$ cat config.mk
export PLATFORM = ihp-sg13g2
export DESIGN_NAME = alu_muldiv_ctrl_flat
export DESIGN_NICKNAME = d
export VERILOG_FILES = /design/src/rtl/alu_muldiv_ctrl_if.sv /design/src/rtl/alu_muldiv_ctrl.sv /design/src/flat_wrapper.sv
export SDC_FILE = /design/constraint.sdc
export NUM_CORES = 1
export LEC_CHECK = 0
export BUFFER_PORTS_ARGS = -buffer_cell sg13g2_buf_2
export CAP_MARGIN = 15
export CORE_AREA = 20 20 83 86
export DETAILED_ROUTE_END_ITERATION = 8
export DIE_AREA = 0 0 103 106
export GPL_TIMING_DRIVEN = 0
export PLACE_DENSITY = 0.6
export REMOVE_ABC_BUFFERS = 1
export SYNTH_ARGS = -nofsm -noshare
export SYNTH_HDL_FRONTEND = slang
export SYNTH_SLANG_ARGS = --single-unit
export TNS_END_PERCENT = 30
$ cat constraint.sdc
create_clock -name vclk -period 0.8
set_input_delay 0.16 -clock vclk [all_inputs]
set_output_delay 0.16 -clock vclk [all_outputs]
set_load 0.01 [all_outputs]
$ cat src/rtl/alu_muldiv_ctrl_if.sv
// EX-stage bus for alu_muldiv_ctrl: decode inputs, mul/div operands, stall and HI/LO read-back.
// The master drives the instruction fields; the slave returns control, busy, stall and mf_result.
interface alu_muldiv_ctrl_if #(parameter int WIDTH = 32);
  logic [1:0]       alu_opcode;
  logic [5:0]       funct;
  logic             issue;
  logic [WIDTH-1:0] src_a;
  logic [WIDTH-1:0] src_b;
  logic [3:0]       AluControl;
  logic             md_busy;
  logic             stall;
  logic [WIDTH-1:0] mf_result;

  modport master (
    output alu_opcode, funct, issue, src_a, src_b,
    input  AluControl, md_busy, stall, mf_result
  );

  modport slave (
    input  alu_opcode, funct, issue, src_a, src_b,
    output AluControl, md_busy, stall, mf_result
  );
endinterface

$ cat src/rtl/alu_muldiv_ctrl.sv
// ALU control decode (0 latency) plus iterative MULT/DIV engine with HI/LO (WIDTH+2 cycles issue to result);
// stalls MFHI/MFLO and new mul/div ops while busy. The engine is built only when ALU_MULDIV_EN is defined.
module alu_muldiv_ctrl #(
  parameter int WIDTH = 32
) (
  input logic              clk,
  input logic              rst,
  alu_muldiv_ctrl_if.slave bus
);

  logic [3:0] w_alu_ctrl;

  always_comb begin
    w_alu_ctrl = 4'b0010;
    case (bus.alu_opcode)
      2'b01: w_alu_ctrl = 4'b0110;
      2'b11: w_alu_ctrl = 4'b0001;
      2'b10: begin
        case (bus.funct)
          6'b100000, 6'b100001: w_alu_ctrl = 4'b0010;
          6'b100010, 6'b100011: w_alu_ctrl = 4'b0110;
          6'b100100:            w_alu_ctrl = 4'b0000;
          6'b100101:            w_alu_ctrl = 4'b0001;
          6'b100110:            w_alu_ctrl = 4'b0011;
          6'b100111:            w_alu_ctrl = 4'b1100;
          6'b101010:            w_alu_ctrl = 4'b0111;
          6'b101011:            w_alu_ctrl = 4'b1111;
          default:              w_alu_ctrl = 4'b0010;
        endcase
      end
      default: w_alu_ctrl = 4'b0010;
    endcase
  end

  assign bus.AluControl = w_alu_ctrl;

`ifdef ALU_MULDIV_EN
  typedef enum logic [1:0] {S_IDLE, S_RUN, S_FIX} state_t;

  localparam int CW = $clog2(WIDTH);

  state_t             r_state;
  state_t             w_next;
  logic [CW-1:0]      r_cnt;
  logic [2*WIDTH-1:0] r_p;
  logic [WIDTH-1:0]   r_b;
  logic [WIDTH-1:0]   r_hi;
  logic [WIDTH-1:0]   r_lo;
  logic               r_is_div;
  logic               r_neg_q;
  logic               r_neg_r;
  logic               r_div0;
  logic               r_busy;

  logic               w_is_md;
  logic               w_is_mf;
  logic               w_start;
  logic               w_signed;
  logic               w_a_neg;
  logic               w_b_neg;
  logic [WIDTH-1:0]   w_a_mag;
  logic [WIDTH-1:0]   w_b_mag;
  logic               w_last;

  assign w_is_md  = (bus.alu_opcode == 2'b10) && (bus.funct[5:2] == 4'b0110);
  assign w_is_mf  = (bus.alu_opcode == 2'b10) &&
                    ((bus.funct == 6'b010000) || (bus.funct == 6'b010010));
  assign w_start  = (r_state == S_IDLE) && bus.issue && w_is_md;
  assign w_signed = ~bus.funct[0];
  assign w_a_neg  = w_signed & bus.src_a[WIDTH-1];
  assign w_b_neg  = w_signed & bus.src_b[WIDTH-1];
  assign w_a_mag  = w_a_neg ? (~bus.src_a + 1'b1) : bus.src_a;
  assign w_b_mag  = w_b_neg ? (~bus.src_b + 1'b1) : bus.src_b;
  assign w_last   = (r_cnt == CW'(WIDTH - 1));

  always_ff @(posedge clk) begin
    if (rst) begin
      r_state <= S_IDLE;
    end else begin
      r_state <= w_next;
    end
  end

  always_comb begin
    w_next = r_state;
    case (r_state)
      S_IDLE:  if (w_start) w_next = S_RUN;
      S_RUN:   if (w_last)  w_next = S_FIX;
      S_FIX:   w_next = S_IDLE;
      default: w_next = S_IDLE;
    endcase
  end

  // Multiply: r_p = {partial, multiplier}, add multiplicand on LSB then shift right.
  logic [WIDTH:0]     w_mul_sum;
  logic [2*WIDTH-1:0] w_mul_next;
  assign w_mul_sum  = {1'b0, r_p[2*WIDTH-1:WIDTH]} + {1'b0, (r_p[0] ? r_b : {WIDTH{1'b0}})};
  assign w_mul_next = {w_mul_sum, r_p[WIDTH-1:1]};

  // Divide: r_p = {remainder, dividend/quotient}, restoring subtract one bit per step.
  logic [WIDTH:0]     w_rem_sh;
  logic [WIDTH:0]     w_rem_diff;
  logic               w_q_bit;
  logic [2*WIDTH-1:0] w_div_next;
  assign w_rem_sh   = {r_p[2*WIDTH-1:WIDTH], r_p[WIDTH-1]};
  assign w_rem_diff = w_rem_sh - {1'b0, r_b};
  assign w_q_bit    = (w_rem_sh >= {1'b0, r_b});
  assign w_div_next = {(w_q_bit ? w_rem_diff[WIDTH-1:0] : w_rem_sh[WIDTH-1:0]),
                       r_p[WIDTH-2:0], w_q_bit};

  logic [2*WIDTH-1:0] w_prod;
  logic [WIDTH-1:0]   w_quot;
  logic [WIDTH-1:0]   w_rem;
  assign w_prod = r_neg_q ? (~r_p + 1'b1) : r_p;
  assign w_quot = r_div0 ? {WIDTH{1'b1}} :
                  (r_neg_q ? (~r_p[WIDTH-1:0] + 1'b1) : r_p[WIDTH-1:0]);
  // Divide-by-zero leaves |dividend| in the remainder, so the sign fix restores src_a.
  assign w_rem  = r_neg_r ? (~r_p[2*WIDTH-1:WIDTH] + 1'b1) : r_p[2*WIDTH-1:WIDTH];

  always_ff @(posedge clk) begin
    if (rst) begin
      r_cnt    <= '0;
      r_p      <= '0;
      r_b      <= '0;
      r_hi     <= '0;
      r_lo     <= '0;
      r_is_div <= 1'b0;
      r_neg_q  <= 1'b0;
      r_neg_r  <= 1'b0;
      r_div0   <= 1'b0;
      r_busy   <= 1'b0;
    end else begin
      r_busy <= (w_next != S_IDLE);
      case (r_state)
        S_IDLE: begin
          if (w_start) begin
            r_cnt    <= '0;
            r_is_div <= bus.funct[1];
            r_neg_q  <= w_a_neg ^ w_b_neg;
            r_neg_r  <= w_a_neg;
            r_div0   <= bus.funct[1] && (bus.src_b == '0);
            if (bus.funct[1]) begin
              r_p <= {{WIDTH{1'b0}}, w_a_mag};
              r_b <= w_b_mag;
            end else begin
              r_p <= {{WIDTH{1'b0}}, w_b_mag};
              r_b <= w_a_mag;
            end
          end
        end
        S_RUN: begin
          r_p   <= r_is_div ? w_div_next : w_mul_next;
          r_cnt <= w_last ? '0 : r_cnt + 1'b1;
        end
        S_FIX: begin
          if (r_is_div) begin
            r_hi <= w_rem;
            r_lo <= w_quot;
          end else begin
            r_hi <= w_prod[2*WIDTH-1:WIDTH];
            r_lo <= w_prod[WIDTH-1:0];
          end
        end
        default: ;
      endcase
    end
  end

  assign bus.md_busy   = r_busy;
  assign bus.stall     = bus.issue & r_busy & (w_is_md | w_is_mf);
  assign bus.mf_result = (bus.funct == 6'b010000) ? r_hi : r_lo;
`else
  assign bus.md_busy   = 1'b0;
  assign bus.stall     = 1'b0;
  assign bus.mf_result = '0;
`endif

endmodule

$ cat src/flat_wrapper.sv
// flat-port wrapper written by rule: the top's interface ports become plain ports
module alu_muldiv_ctrl_flat 
#(
  parameter int WIDTH = 32
)
  (clk, rst, bus_alu_opcode, bus_funct, bus_issue, bus_src_a, bus_src_b, bus_AluControl, bus_md_busy, bus_stall, bus_mf_result);
  alu_muldiv_ctrl_if #(.WIDTH(WIDTH)) bus_i ();
  input logic clk;
  input logic rst;
  input wire logic [$bits(bus_i.alu_opcode)-1:0] bus_alu_opcode;
  input wire logic [$bits(bus_i.funct)-1:0] bus_funct;
  input wire logic [$bits(bus_i.issue)-1:0] bus_issue;
  input wire logic [$bits(bus_i.src_a)-1:0] bus_src_a;
  input wire logic [$bits(bus_i.src_b)-1:0] bus_src_b;
  output wire logic [$bits(bus_i.AluControl)-1:0] bus_AluControl;
  output wire logic [$bits(bus_i.md_busy)-1:0] bus_md_busy;
  output wire logic [$bits(bus_i.stall)-1:0] bus_stall;
  output wire logic [$bits(bus_i.mf_result)-1:0] bus_mf_result;
  assign bus_i.alu_opcode = bus_alu_opcode;
  assign bus_i.funct = bus_funct;
  assign bus_i.issue = bus_issue;
  assign bus_i.src_a = bus_src_a;
  assign bus_i.src_b = bus_src_b;
  assign bus_AluControl = bus_i.AluControl;
  assign bus_md_busy = bus_i.md_busy;
  assign bus_stall = bus_i.stall;
  assign bus_mf_result = bus_i.mf_result;
  alu_muldiv_ctrl #(.WIDTH(WIDTH)) u_core (.clk(clk), .rst(rst), .bus(bus_i));
endmodule
**Word level (Yosys, flattened, before mapping)**

Cells that the tools add are included.

- Output and inout bits: 38
- Register bits after elaboration: 0
- Input bits: 75
- Logic and storage cells: 14

- Equal/unequal tests: 11
- Mux-type cells: 2
- Reductions and logical operators: 1

Operators by type and width:

| cell | number |
|---|---|
| 6-bit == test (second input constant) | 8 |
| 4-bit case mux with 7 select lines | 1 |
| 4-bit case mux with 3 select lines | 1 |
| 2-bit == test (second input constant) | 2 |
| 2-bit by 1-bit == test with 1-bit output (second input constant) | 1 |
| 2-bit OR reduction | 1 |

**Longest topological paths before layout**

Gate-level depths: netlist of the first run.

- Depth in word-level cells: 4
- Mapped depth: 4
- Depth with buffers taken out: 4

**Least setup slack after synthesis of the first run**

OpenSTA, ideal clock, no wires.

- Path type: input-to-output
- Start: input bus_funct[3]
- End: output bus_AluControl[0]
- Stages on the path: 4
- Arrival time: 0.552 ns
- Slack: 0.088 ns
- Cell sequence: nand2b_2 o21ai_1 a21oi_1 o21ai_1

- Longest elaborated chain between the ends: 4
- Elaborated cells on any way between the ends: 11
- Those cells by class: eq/ne: 8; mux: 2; reduce/logical: 1

Ends and longest elaborated chain:

| element | RTL line | RTL |
|---|---|---|
| start, declared | flat_wrapper.sv:11 | `input wire logic [$bits(bus_i.funct)-1:0] bus_funct;` |
| 6-bit == test | alu_muldiv_ctrl.sv:19 | `case (bus.funct)` |
| 2-bit OR reduction | alu_muldiv_ctrl.sv:19 |  |
| 4-bit case mux with 7 select lines * | alu_muldiv_ctrl.sv:19 |  |
| 4-bit case mux with 3 select lines * | alu_muldiv_ctrl.sv:15 | `case (bus.alu_opcode)` |
| end, declared | flat_wrapper.sv:15 | `output wire logic [$bits(bus_i.AluControl)-1:0] bus_AluControl;` |

Mark *: on every way between the ends. The rest lies on a longest branch, timed or not.

**Worst setup path in the final report of the first run**

Ends and elaborated chain as after synthesis.

==> results of run 1 <==
-- cells by family after synthesis --
kind of cell | share of synthesized area (%)
buf+inv | 61.67
other cells | 1.667
compound gates | 14.99
simple gates | 21.67
-- cells in the mapped netlist --
master    number
nand2_1        1
tielo          1
a21oi_1        3
nand2b_1       1
o21ai_1        3
nor2_1         1
inv_1          4
and2_1         1
nor3_1         2
a22oi_1        1
nor3_2         1
nand2b_2       1
buf_1         34
nand3b_1       1
-- through the flow --
step,util (%),power (mW)
6_report,16.15,0.1024
5_1_grt,16.15,0.1166
4_1_cts,15.38,0.08720
3_5_place_dp,14.23,0.07821
3_3_place_gp,14.23,0.07702
2_1_floorplan,-,0.05063
-- final timing paths --
| check | start | to | slack [ps] | cells past startpoint |
|---|---|---|---|---|
| worst max-delay path | bus_funct[3] | bus_AluControl[0] | -60 | 6 |
| worst min-delay path | bus_alu_opcode[1] | bus_AluControl[1] | 510 | 3 |
-- what timing repair did --
action,4_1_cts,5_1_grt
pin swaps,2,0
resized for setup,2,2
setup buffers,1,0
setup endpoints to repair,4,4
-- final cells by class --
type                       count  area, um^2
multi-input combinational     16       159.7
fill                         292        3164
inverter                       4       21.77
tie                           34       246.8
timing repair buffer          13       181.4
-- metal layers --
metal   part of all wire, %  up-vias  track usage (%)
Metal1                    -      128                -
Metal2                   58       83            4.828
Metal5                    0        -                0
Metal3                   42        0            2.897
Metal4                    0        0                0
-- power by group through the flow --
stage	Combinational (mW)	Sequential [mW]	Clock, mW
2_1_floorplan	0.0506	0	0
3_3_place_gp	0.0770	0	0
3_5_place_dp	0.0782	0	0
4_1_cts	0.0872	0	0
5_1_grt	0.117	0	0
==> reports/qor.yml, run 1 <==
run_status:
  outcome: "finished with violations"
  violations: "setup timing"
sta:
  drv_fanout: 0
  finalSetupViolCount: 4
  setup-tns-final_ps: -171.2
  finalCritPeriodShare_pct: 107.5
  worst_slew_pin_slew_ps: 142.0
  slew_headroom_pct: 94.34
  layout_setup_ws_ps: -59.73
  rsz0062_at_grt: "true"
  max_freq_mhz: 1163
  fin_worst_hold_slack_ps: 512.4
  period_minus_slack_ps: 859.7
  hold_violations: 0
  drv_slew: 0
setup_path:
  cp-start-kind: "input pin"
  path_cells: "buf_16, nand2b_2, o21ai_1, a21oi_1, o21ai_1, buf_2"
  cp_slowest_cell: "nand2b_2"
  crit_path_max_incr_delay_ps: 110
  arrival_ps: 700
  crit_required_ps: 640
  path_class: "input pin to output port"
  path_delay_family: "compound AO/OA/AOI/OAI gates"
  path_buf_inv: 2
  cp_max_fo: 4
  worst_path_most_repeated_cell: "o21ai_1"
  end_kind: "output port"
die:
  dieArea_mm2: 0.01092
  die_h_um: 106
  io_pins: 113
  die_w_um: 103
  num_rows: 16
  initial_core_util_pct: 11.54
  core_mm2: 0.003774
  tapCellCount: 0
power_and_ir_drop:
  power.group.top: "combinational cells"
  combPwrFrac_pct: 99.8
  powerSeq_uw: 0
  p_leak_nw: 197.8
  pwr-share-seq_pct: 0
  pg_comb_uw: 102
  p_sw_uw: 63.22
  power-per-cell-area_mw_per_mm2: 167.9
  p_sw_share_pct: 61.76
  ir_drop_mv: 0.5003
  internal_power_uw: 38.95
cells_and_area:
  n_clock_buffer: 0
  final_cells: 67
  seq_cell_count: 0
  num_antenna_cells: 0
  nets: 144
  regArea_um2: 0
  area_delta_synth_final_pct: 40.00
  design_area_um2: 609.6
  layout_commonest_cell: "tielo"
  most-common-layout-cells: "tielo, buf_2, inv_1"
  drive_above_1_share_pct: 20.90
synth:
  yosysTopAreaCell: "buf_1"
  synth_area_um2: 435.5
  synth_top_area_share_pct: 56.67
  ys_types: 14
  synth_area_leaders: "buf_1, a21oi_1, o21ai_1"
  synth_warnings: 0
  yosysSeqAreaShare_pct: 0
  synthCells: 55
  syn_avg_cell_area_um2: 7.917
drt:
  via_count: 211
  wl_metal4_um: 0
  wl_metal2_um: 909
  drtPass1Iterations: 3
  wl_per_cell_um: 23.27
  drt_iter0_markers: 4
  wl_metal3_um: 649
  routed_via_density: 3.149
  drc: 0
  drtAntennaViolNets: 0
  drt_wl_total_um: 1559
global_route:
  grt_pass1_wl_um: 2102
  grt_use_total_pct: 1.859
  grt_pass1_vias: 241
  antenna_found_initial: 0
  grt_start_max_net_pins: 5
  overflow: 0
worst_hold_path:
  hold_class: "input pin to output port"
clock_network:
  cts_hold_buf: 0
flow_run:
  maxCapViolations: 0
placement:
  place_hpwl_um: 1459
  pre_cts_ws_ps: -81.95
  finalWeightedCongestion: 0.5474
  placed_cells: 66
  port_buffers: 12
  placed_cell_area_um2: 537.1
No activity file was read; power rests on OpenSTA's default activity.
==> run 2, diff against run 1 <==
ABC_AREA = 1   (was default)
PLACE_DENSITY = 0.62   (was 0.6)
==> run 2 against run 1 <==
The flow still finishes with violations (setup timing). Fmax rose by 1.8%. Hold slack improved by 15 ps. Power rose by 7.2%. Synthesized cell count rose by 18%. First-iteration DRC count rose to 5.8 times the previous value. Critical endpoint unchanged. Die area did not move. Routed wire length rose by 6.9%. Setup slack improved by 15 ps. Sequential share of layout area did not move. Flip-flop and latch count did not move.
==> reports/qor.yml, run 2 <==
sta:
  drv_fanout: 0  # unchanged
  hold_violations: 0  # unchanged
  period_minus_slack_ps: 844.3  # -15.39 ps
  finalSetupViolCount: 4  # unchanged
  max_freq_mhz: 1184  # +1.8%
  layout_setup_ws_ps: -44.35  # +15.39 ps
  finalCritPeriodShare_pct: 105.5  # -1.9 points
  drv_slew: 0  # unchanged
  slew_headroom_pct: 95.89  # +1.6 points
  setup-tns-final_ps: -142.1  # +29.10 ps
  worst_slew_pin_slew_ps: 103.1  # -38.91 ps
  rsz0062_at_grt: "true"
drt:
  drt_wl_total_um: 1666  # +6.9%
  drtPass1Iterations: 4  # +1
  drc: 0  # unchanged
  via_count: 260  # +23%
  drt_iter0_markers: 23  # +19
  drtAntennaViolNets: 0  # unchanged
  wl_per_cell_um: 21.64  # -7.0%
  routed_via_density: 3.377  # +7.2%
setup_path:
  crit_path_max_incr_delay_ps: 100  # about the same
  path_cells: "buf_16, inv_4, nand3_1, nor2_2, nand2_1, nand2_1, nor2_1, nor2b_1, buf_2"
  crit_required_ps: 640  # about the same
  cp_slowest_cell: "nor2_2"
  cp_max_fo: 3  # -1
  path_class: "input pin to output port"
  end_kind: "output port"
  worst_path_most_repeated_cell: "nand2_1"
  arrival_ps: 680  # -20 ps
  cp-start-kind: "input pin"
synth:
  synth_top_area_share_pct: 49.28  # -7.4 points
  yosysSeqAreaShare_pct: 0  # unchanged
  ys_types: 14  # unchanged
  synth_comb_area_leader: "buffers and inverters"
  yosysTopAreaCell: "buf_1"
  synth_area_um2: 500.8  # +15%
  synth.most_common_cell: "buf_1"
  synth_xor_area_share_pct: 0  # unchanged
  syn_avg_cell_area_um2: 7.704  # -2.7%
  synth_area_leaders: "buf_1, nand2_1, nor2b_1"
  synthTopCellsByCount: "buf_1, nand2_1, nor2_1, nor2b_1, nand3_1"
  muxShareOfSynthArea_pct: 0  # unchanged
  synth-simple-area-share_pct: 39.86  # +18 points
  synth_compound_area_share_pct: 4.348  # -11 points
  synthCells: 65  # +18%
  synth_warnings: 0  # unchanged
placement:
  port_buffers: 12  # unchanged
  place_hpwl_um: 1558  # +6.8%
  pre_cts_ws_ps: -90.09  # -8.146 ps
  finalWeightedCongestion: 0.5512  # +0.69%
power_and_ir_drop:
  p_sw_uw: 66.91  # +5.8%
  p_leak_nw: 191.6  # -3.1%
  powerSeq_uw: 0
  pg_comb_uw: 110  # +8%
  ir_drop_mv: 0.4502  # -10%
  power-per-cell-area_mw_per_mm2: 158.3  # -5.7%
  pwr-share-seq_pct: 0  # unchanged
  p_sw_share_pct: 60.97  # -0.79 points
  combPwrFrac_pct: 99.8  # about the same
  power.group.top: "combinational cells"
  internal_power_uw: 42.63  # +9.4%
die:
  die_h_um: 106  # unchanged
  dieArea_mm2: 0.01092  # unchanged
  initial_core_util_pct: 13.27  # +1.7 points
  tapCellCount: 0  # unchanged
  num_rows: 16  # unchanged
  io_pins: 113  # unchanged
  core_mm2: 0.003774  # unchanged
  die_w_um: 103  # unchanged
cells_and_area:
  drive_above_1_share_pct: 24.68  # +3.8 points
  area_delta_synth_final_pct: 38.41
  regArea_um2: 0  # unchanged
  most-common-layout-cells: "tielo, buf_2, nand2_1"
  seq_cell_count: 0  # unchanged
  n_clock_buffer: 0  # unchanged
  nets: 154  # +6.9%
  fillers: 295  # +1.0%
  num_antenna_cells: 0  # unchanged
  layout_commonest_cell: "tielo"
worst_hold_path:
  hold_class: "input pin to output port"
  holdCritStartpoint: "bus_alu_opcode[1]"
  holdPathStages: 3  # unchanged
  holdPathEnd: "bus_AluControl[0]"
global_route:
  grt_start_max_net_pins: 5  # unchanged
  overflow: 0  # unchanged
  grt_pass1_vias: 288  # +20%
  grt_use_total_pct: 2.090  # +0.23 points
  grt_pass1_wl_um: 2332  # +11%
  antenna_found_initial: 0  # unchanged
run_status:
  violations: "setup timing"
  outcome: "finished with violations"
clock_network:
  cts_hold_buf: 0  # unchanged
flow_run:
  maxCapViolations: 0  # unchanged
run 2: worst max-delay path by stage:
stage | start | endpoint | slack (ps) | depth (start not counted)
global placement | bus_funct[4] | bus_AluControl[0] | -80 | 7
floorplan | bus_funct[4] | bus_AluControl[0] | 100 | 7
detailed placement | bus_funct[1] | bus_AluControl[0] | -90 | 7
global route | bus_funct[4] | bus_AluControl[0] | -140 | 9
finish | bus_funct[4] | bus_AluControl[0] | -40 | 9
CTS | bus_funct[4] | bus_AluControl[0] | -60 | 9
run 2: final cells by class:
| type | count | area (um^2) | share of cell area, % |
|---|---|---|---|
| inverters | 4 | 29.03 | 4.188 |
| tie cells | 34 | 246.8 | 35.60 |
| repair buffers | 13 | 181.4 | 26.18 |
| multi-input cells | 26 | 235.9 | 34.03 |
run 2: cell families (layout without fill, tap and decap cells):
family	after synthesis	after routing
other cells	1	34
simple gates	24	24
buf+inv	38	17
compound gates	2	2
run 2: what timing repair did:
action / CTS / global route
gates resized for setup: 8 / 0
pin swaps: 4 / 0
setup endpoints to repair: 4 / 4
setup buffers: 1 / 0
run 2: power by group through the flow:
stage                     sequential [mW]  clock [mW]  combinational (mW)
after floorplan                         0           0              0.0538
after global placement                  0           0              0.0820
after global routing                    0           0               0.124
after CTS                               0           0               0.101
after detailed placement                0           0              0.0824
run 2: per-stage QoR:
stage               util (%)  instances  hold WS (ps)  power [mW]  area (um^2)
detailed placement     15.96         76         534.1     0.08239        602.4
finish                 18.37         77         527.2      0.1097        693.1
CTS                    18.37         77         534.4      0.1014        693.1
floorplan                  -         64         392.5     0.05378        493.5
global placement       15.96         76         531.0     0.08197        602.4
global route           18.37         77         542.6      0.1238        693.1
run 2: per-layer routing:
metal / vias up / wire length [um] / track usage (%)
Metal4: 0 / 44 / 0
Metal1: 153 / - / -
Metal3: 12 / 721 / 3.094
Metal2: 95 / 900 / 5.655
Metal5: - / 0 / 0
run 2: critical path: cells and delay by family:
kind / cells / cell delay, ps
buffers and inverters: 3 / 170
and+or+nand+nor: 6 / 360
==> run 3, diff against run 2 <==
clock period = 0.9 ns   (was 0.8 ns; I/O delays follow)
==> run 3 against run 2 <==
Critical path type unchanged. Setup slack gained 59 ps. Clock-buffer cell count is the same. Critical endpoint unchanged. Routed wire length is the same. The run now ends clean. Cell count is the same. Sequential share of layout area is the same. Die area is the same. Via count is the same. Design area is the same. Combinational power shrank 12%. First-iteration DRC count shrank 22%.
==> reports/qor.yml, run 3 (synthesized netlist as in run 2, its figures left out) <==
global_route:
  antenna_found_initial: 0  # unchanged
  grt_use_total_pct: 2.061  # -0.029 points
  grt_start_max_net_pins: 5  # unchanged
  grt_pass1_wl_um: 2296  # -1.5%
  overflow: 0  # unchanged
  grt_pass1_vias: 284  # -1.4%
setup_path:
  cp_slowest_cell: "nor2_2"
  cp_max_fo: 3  # unchanged
  path_cells: "buf_16, inv_4, nand3_1, nor2_2, nand2_1, nand2_1, nor2_1, nor2b_1, buf_2"
  worst_path_most_repeated_cell: "nand2_1"
  end_kind: "output port"
  arrival_ps: 710  # +30 ps
  crit_required_ps: 720  # +80 ps
  path_class: "input pin to output port"
  crit_path_max_incr_delay_ps: 100  # about the same
  cp-start-kind: "input pin"
power_and_ir_drop:
  power-per-cell-area_mw_per_mm2: 140.7  # -11%
  p_sw_uw: 59.44  # -11%
  power.group.top: "combinational cells"
  p_sw_share_pct: 60.95  # about the same
  pg_comb_uw: 97.3  # -12%
  ir_drop_mv: 0.4002  # -11%
  powerSeq_uw: 0
  p_leak_nw: 191.6  # unchanged
  internal_power_uw: 37.90  # -11%
  pwr-share-seq_pct: 0  # unchanged
  combPwrFrac_pct: 99.8  # about the same
cells_and_area:
  final_cells: 77  # unchanged
  seq_cell_count: 0  # unchanged
  fillers: 295  # unchanged
  n_clock_buffer: 0  # unchanged
  most-common-layout-cells: "tielo, buf_2, nand2_1"
  multi_input_area_um2: 235.9  # unchanged
  utilization_pct: 18.37  # unchanged
  area_delta_synth_final_pct: 38.41  # unchanged
  nets: 154  # unchanged
  drive_above_1_share_pct: 24.68  # unchanged
  layout_commonest_cell: "tielo"
  num_antenna_cells: 0  # unchanged
  regArea_um2: 0  # unchanged
drt:
  wl_per_cell_um: 21.64  # unchanged
  drtPass1Iterations: 4  # unchanged
  drt_wl_total_um: 1666  # unchanged
  drc: 0  # unchanged
  drt_iter0_markers: 18  # -22%
  via_count: 260  # unchanged
  routed_via_density: 3.377  # unchanged
  drtAntennaViolNets: 0  # unchanged
die:
  tapCellCount: 0  # unchanged
  die_h_um: 106  # unchanged
  io_pins: 113  # unchanged
  core_mm2: 0.003774  # unchanged
  dieArea_mm2: 0.01092  # unchanged
  num_rows: 16  # unchanged
  initial_core_util_pct: 13.27  # unchanged
  die_w_um: 103  # unchanged
sta:
  worst_slew_pin_slew_ps: 103.1  # +0.006199 ps
  layout_setup_ws_ps: 14.70  # +59.05 ps
  hold_violations: 0  # unchanged
  fin_worst_hold_slack_ps: 567.2  # +40.00 ps
  drv_slew: 0  # unchanged
  setup-tns-final_ps: 0  # +142.1 ps
  finalSetupViolCount: 0  # -4
  drv_fanout: 0  # unchanged
  slew_headroom_pct: 95.89  # about the same
  max_freq_mhz: 1130
  finalCritPeriodShare_pct: 98.37
  rsz0062_at_grt: "true"
  period_minus_slack_ps: 885.3
clock_network:
  cts_hold_buf: 0  # unchanged
run_status:
  outcome: "finished, final reports clean"
placement:
  pre_cts_ws_ps: -30.09  # +60.00 ps
  placed_cells: 76  # unchanged
  port_buffers: 12  # unchanged
  finalWeightedCongestion: 0.5512  # unchanged
  place_hpwl_um: 1558  # unchanged
worst_hold_path:
  hold_class: "input pin to output port"
  holdPathStages: 3  # unchanged
flow_run:
  maxCapViolations: 0  # unchanged
==> run 3: cell type report <==
type                       count  share of cell area (%)
multi-input combinational     26                   34.03
inverter                       4                   4.188
timing repair buffer          13                   26.18
tie                           34                   35.60
==> run 3: worst paths after layout <==
kind                         startpoint                end  slack (ps)
worst max-delay path       bus_funct[4]  bus_AluControl[0]          10
worst min-delay path  bus_alu_opcode[1]  bus_AluControl[0]         570
==> run 3: stage by stage <==
| step | area [um^2] | total power [mW] |
|---|---|---|
| after floorplan | 493.5 | 0.04781 |
| after detailed placement | 602.4 | 0.07323 |
| after global routing | 693.1 | 0.1100 |
| after global placement | 602.4 | 0.07286 |
| after CTS | 678.6 | 0.08704 |
| final | 693.1 | 0.09753 |
==> run 3: power by group through the flow <==
stage               Sequential [mW]  Combinational [mW]  Clock (mW)
global route                      0               0.110           0
CTS                               0              0.0870           0
detailed placement                0              0.0732           0
global placement                  0              0.0729           0
floorplan                         0              0.0478           0
==> run 3: timing repair <==
action / 4_1_cts / 5_1_grt
pin swaps: 3 / 1
endpoints found under the setup margin: 2 / 4
resized for setup: 7 / 1
setup buffers: 1 / 0
==> run 3: per-layer routing <==
| metal | wire (um) | vias up | GRT usage, % |
|---|---|---|---|
| Metal5 | 0 | - | 0 |
| Metal4 | 44 | 0 | 0 |
| Metal3 | 721 | 12 | 3.028 |
| Metal2 | 900 | 95 | 5.609 |
| Metal1 | - | 153 | - |
==> run 3: worst max-delay path, delay by kind of cell <==
kind                   cells  cell delay [ps]
buffers and inverters      3              170
AND/OR/NAND/NOR            6              360
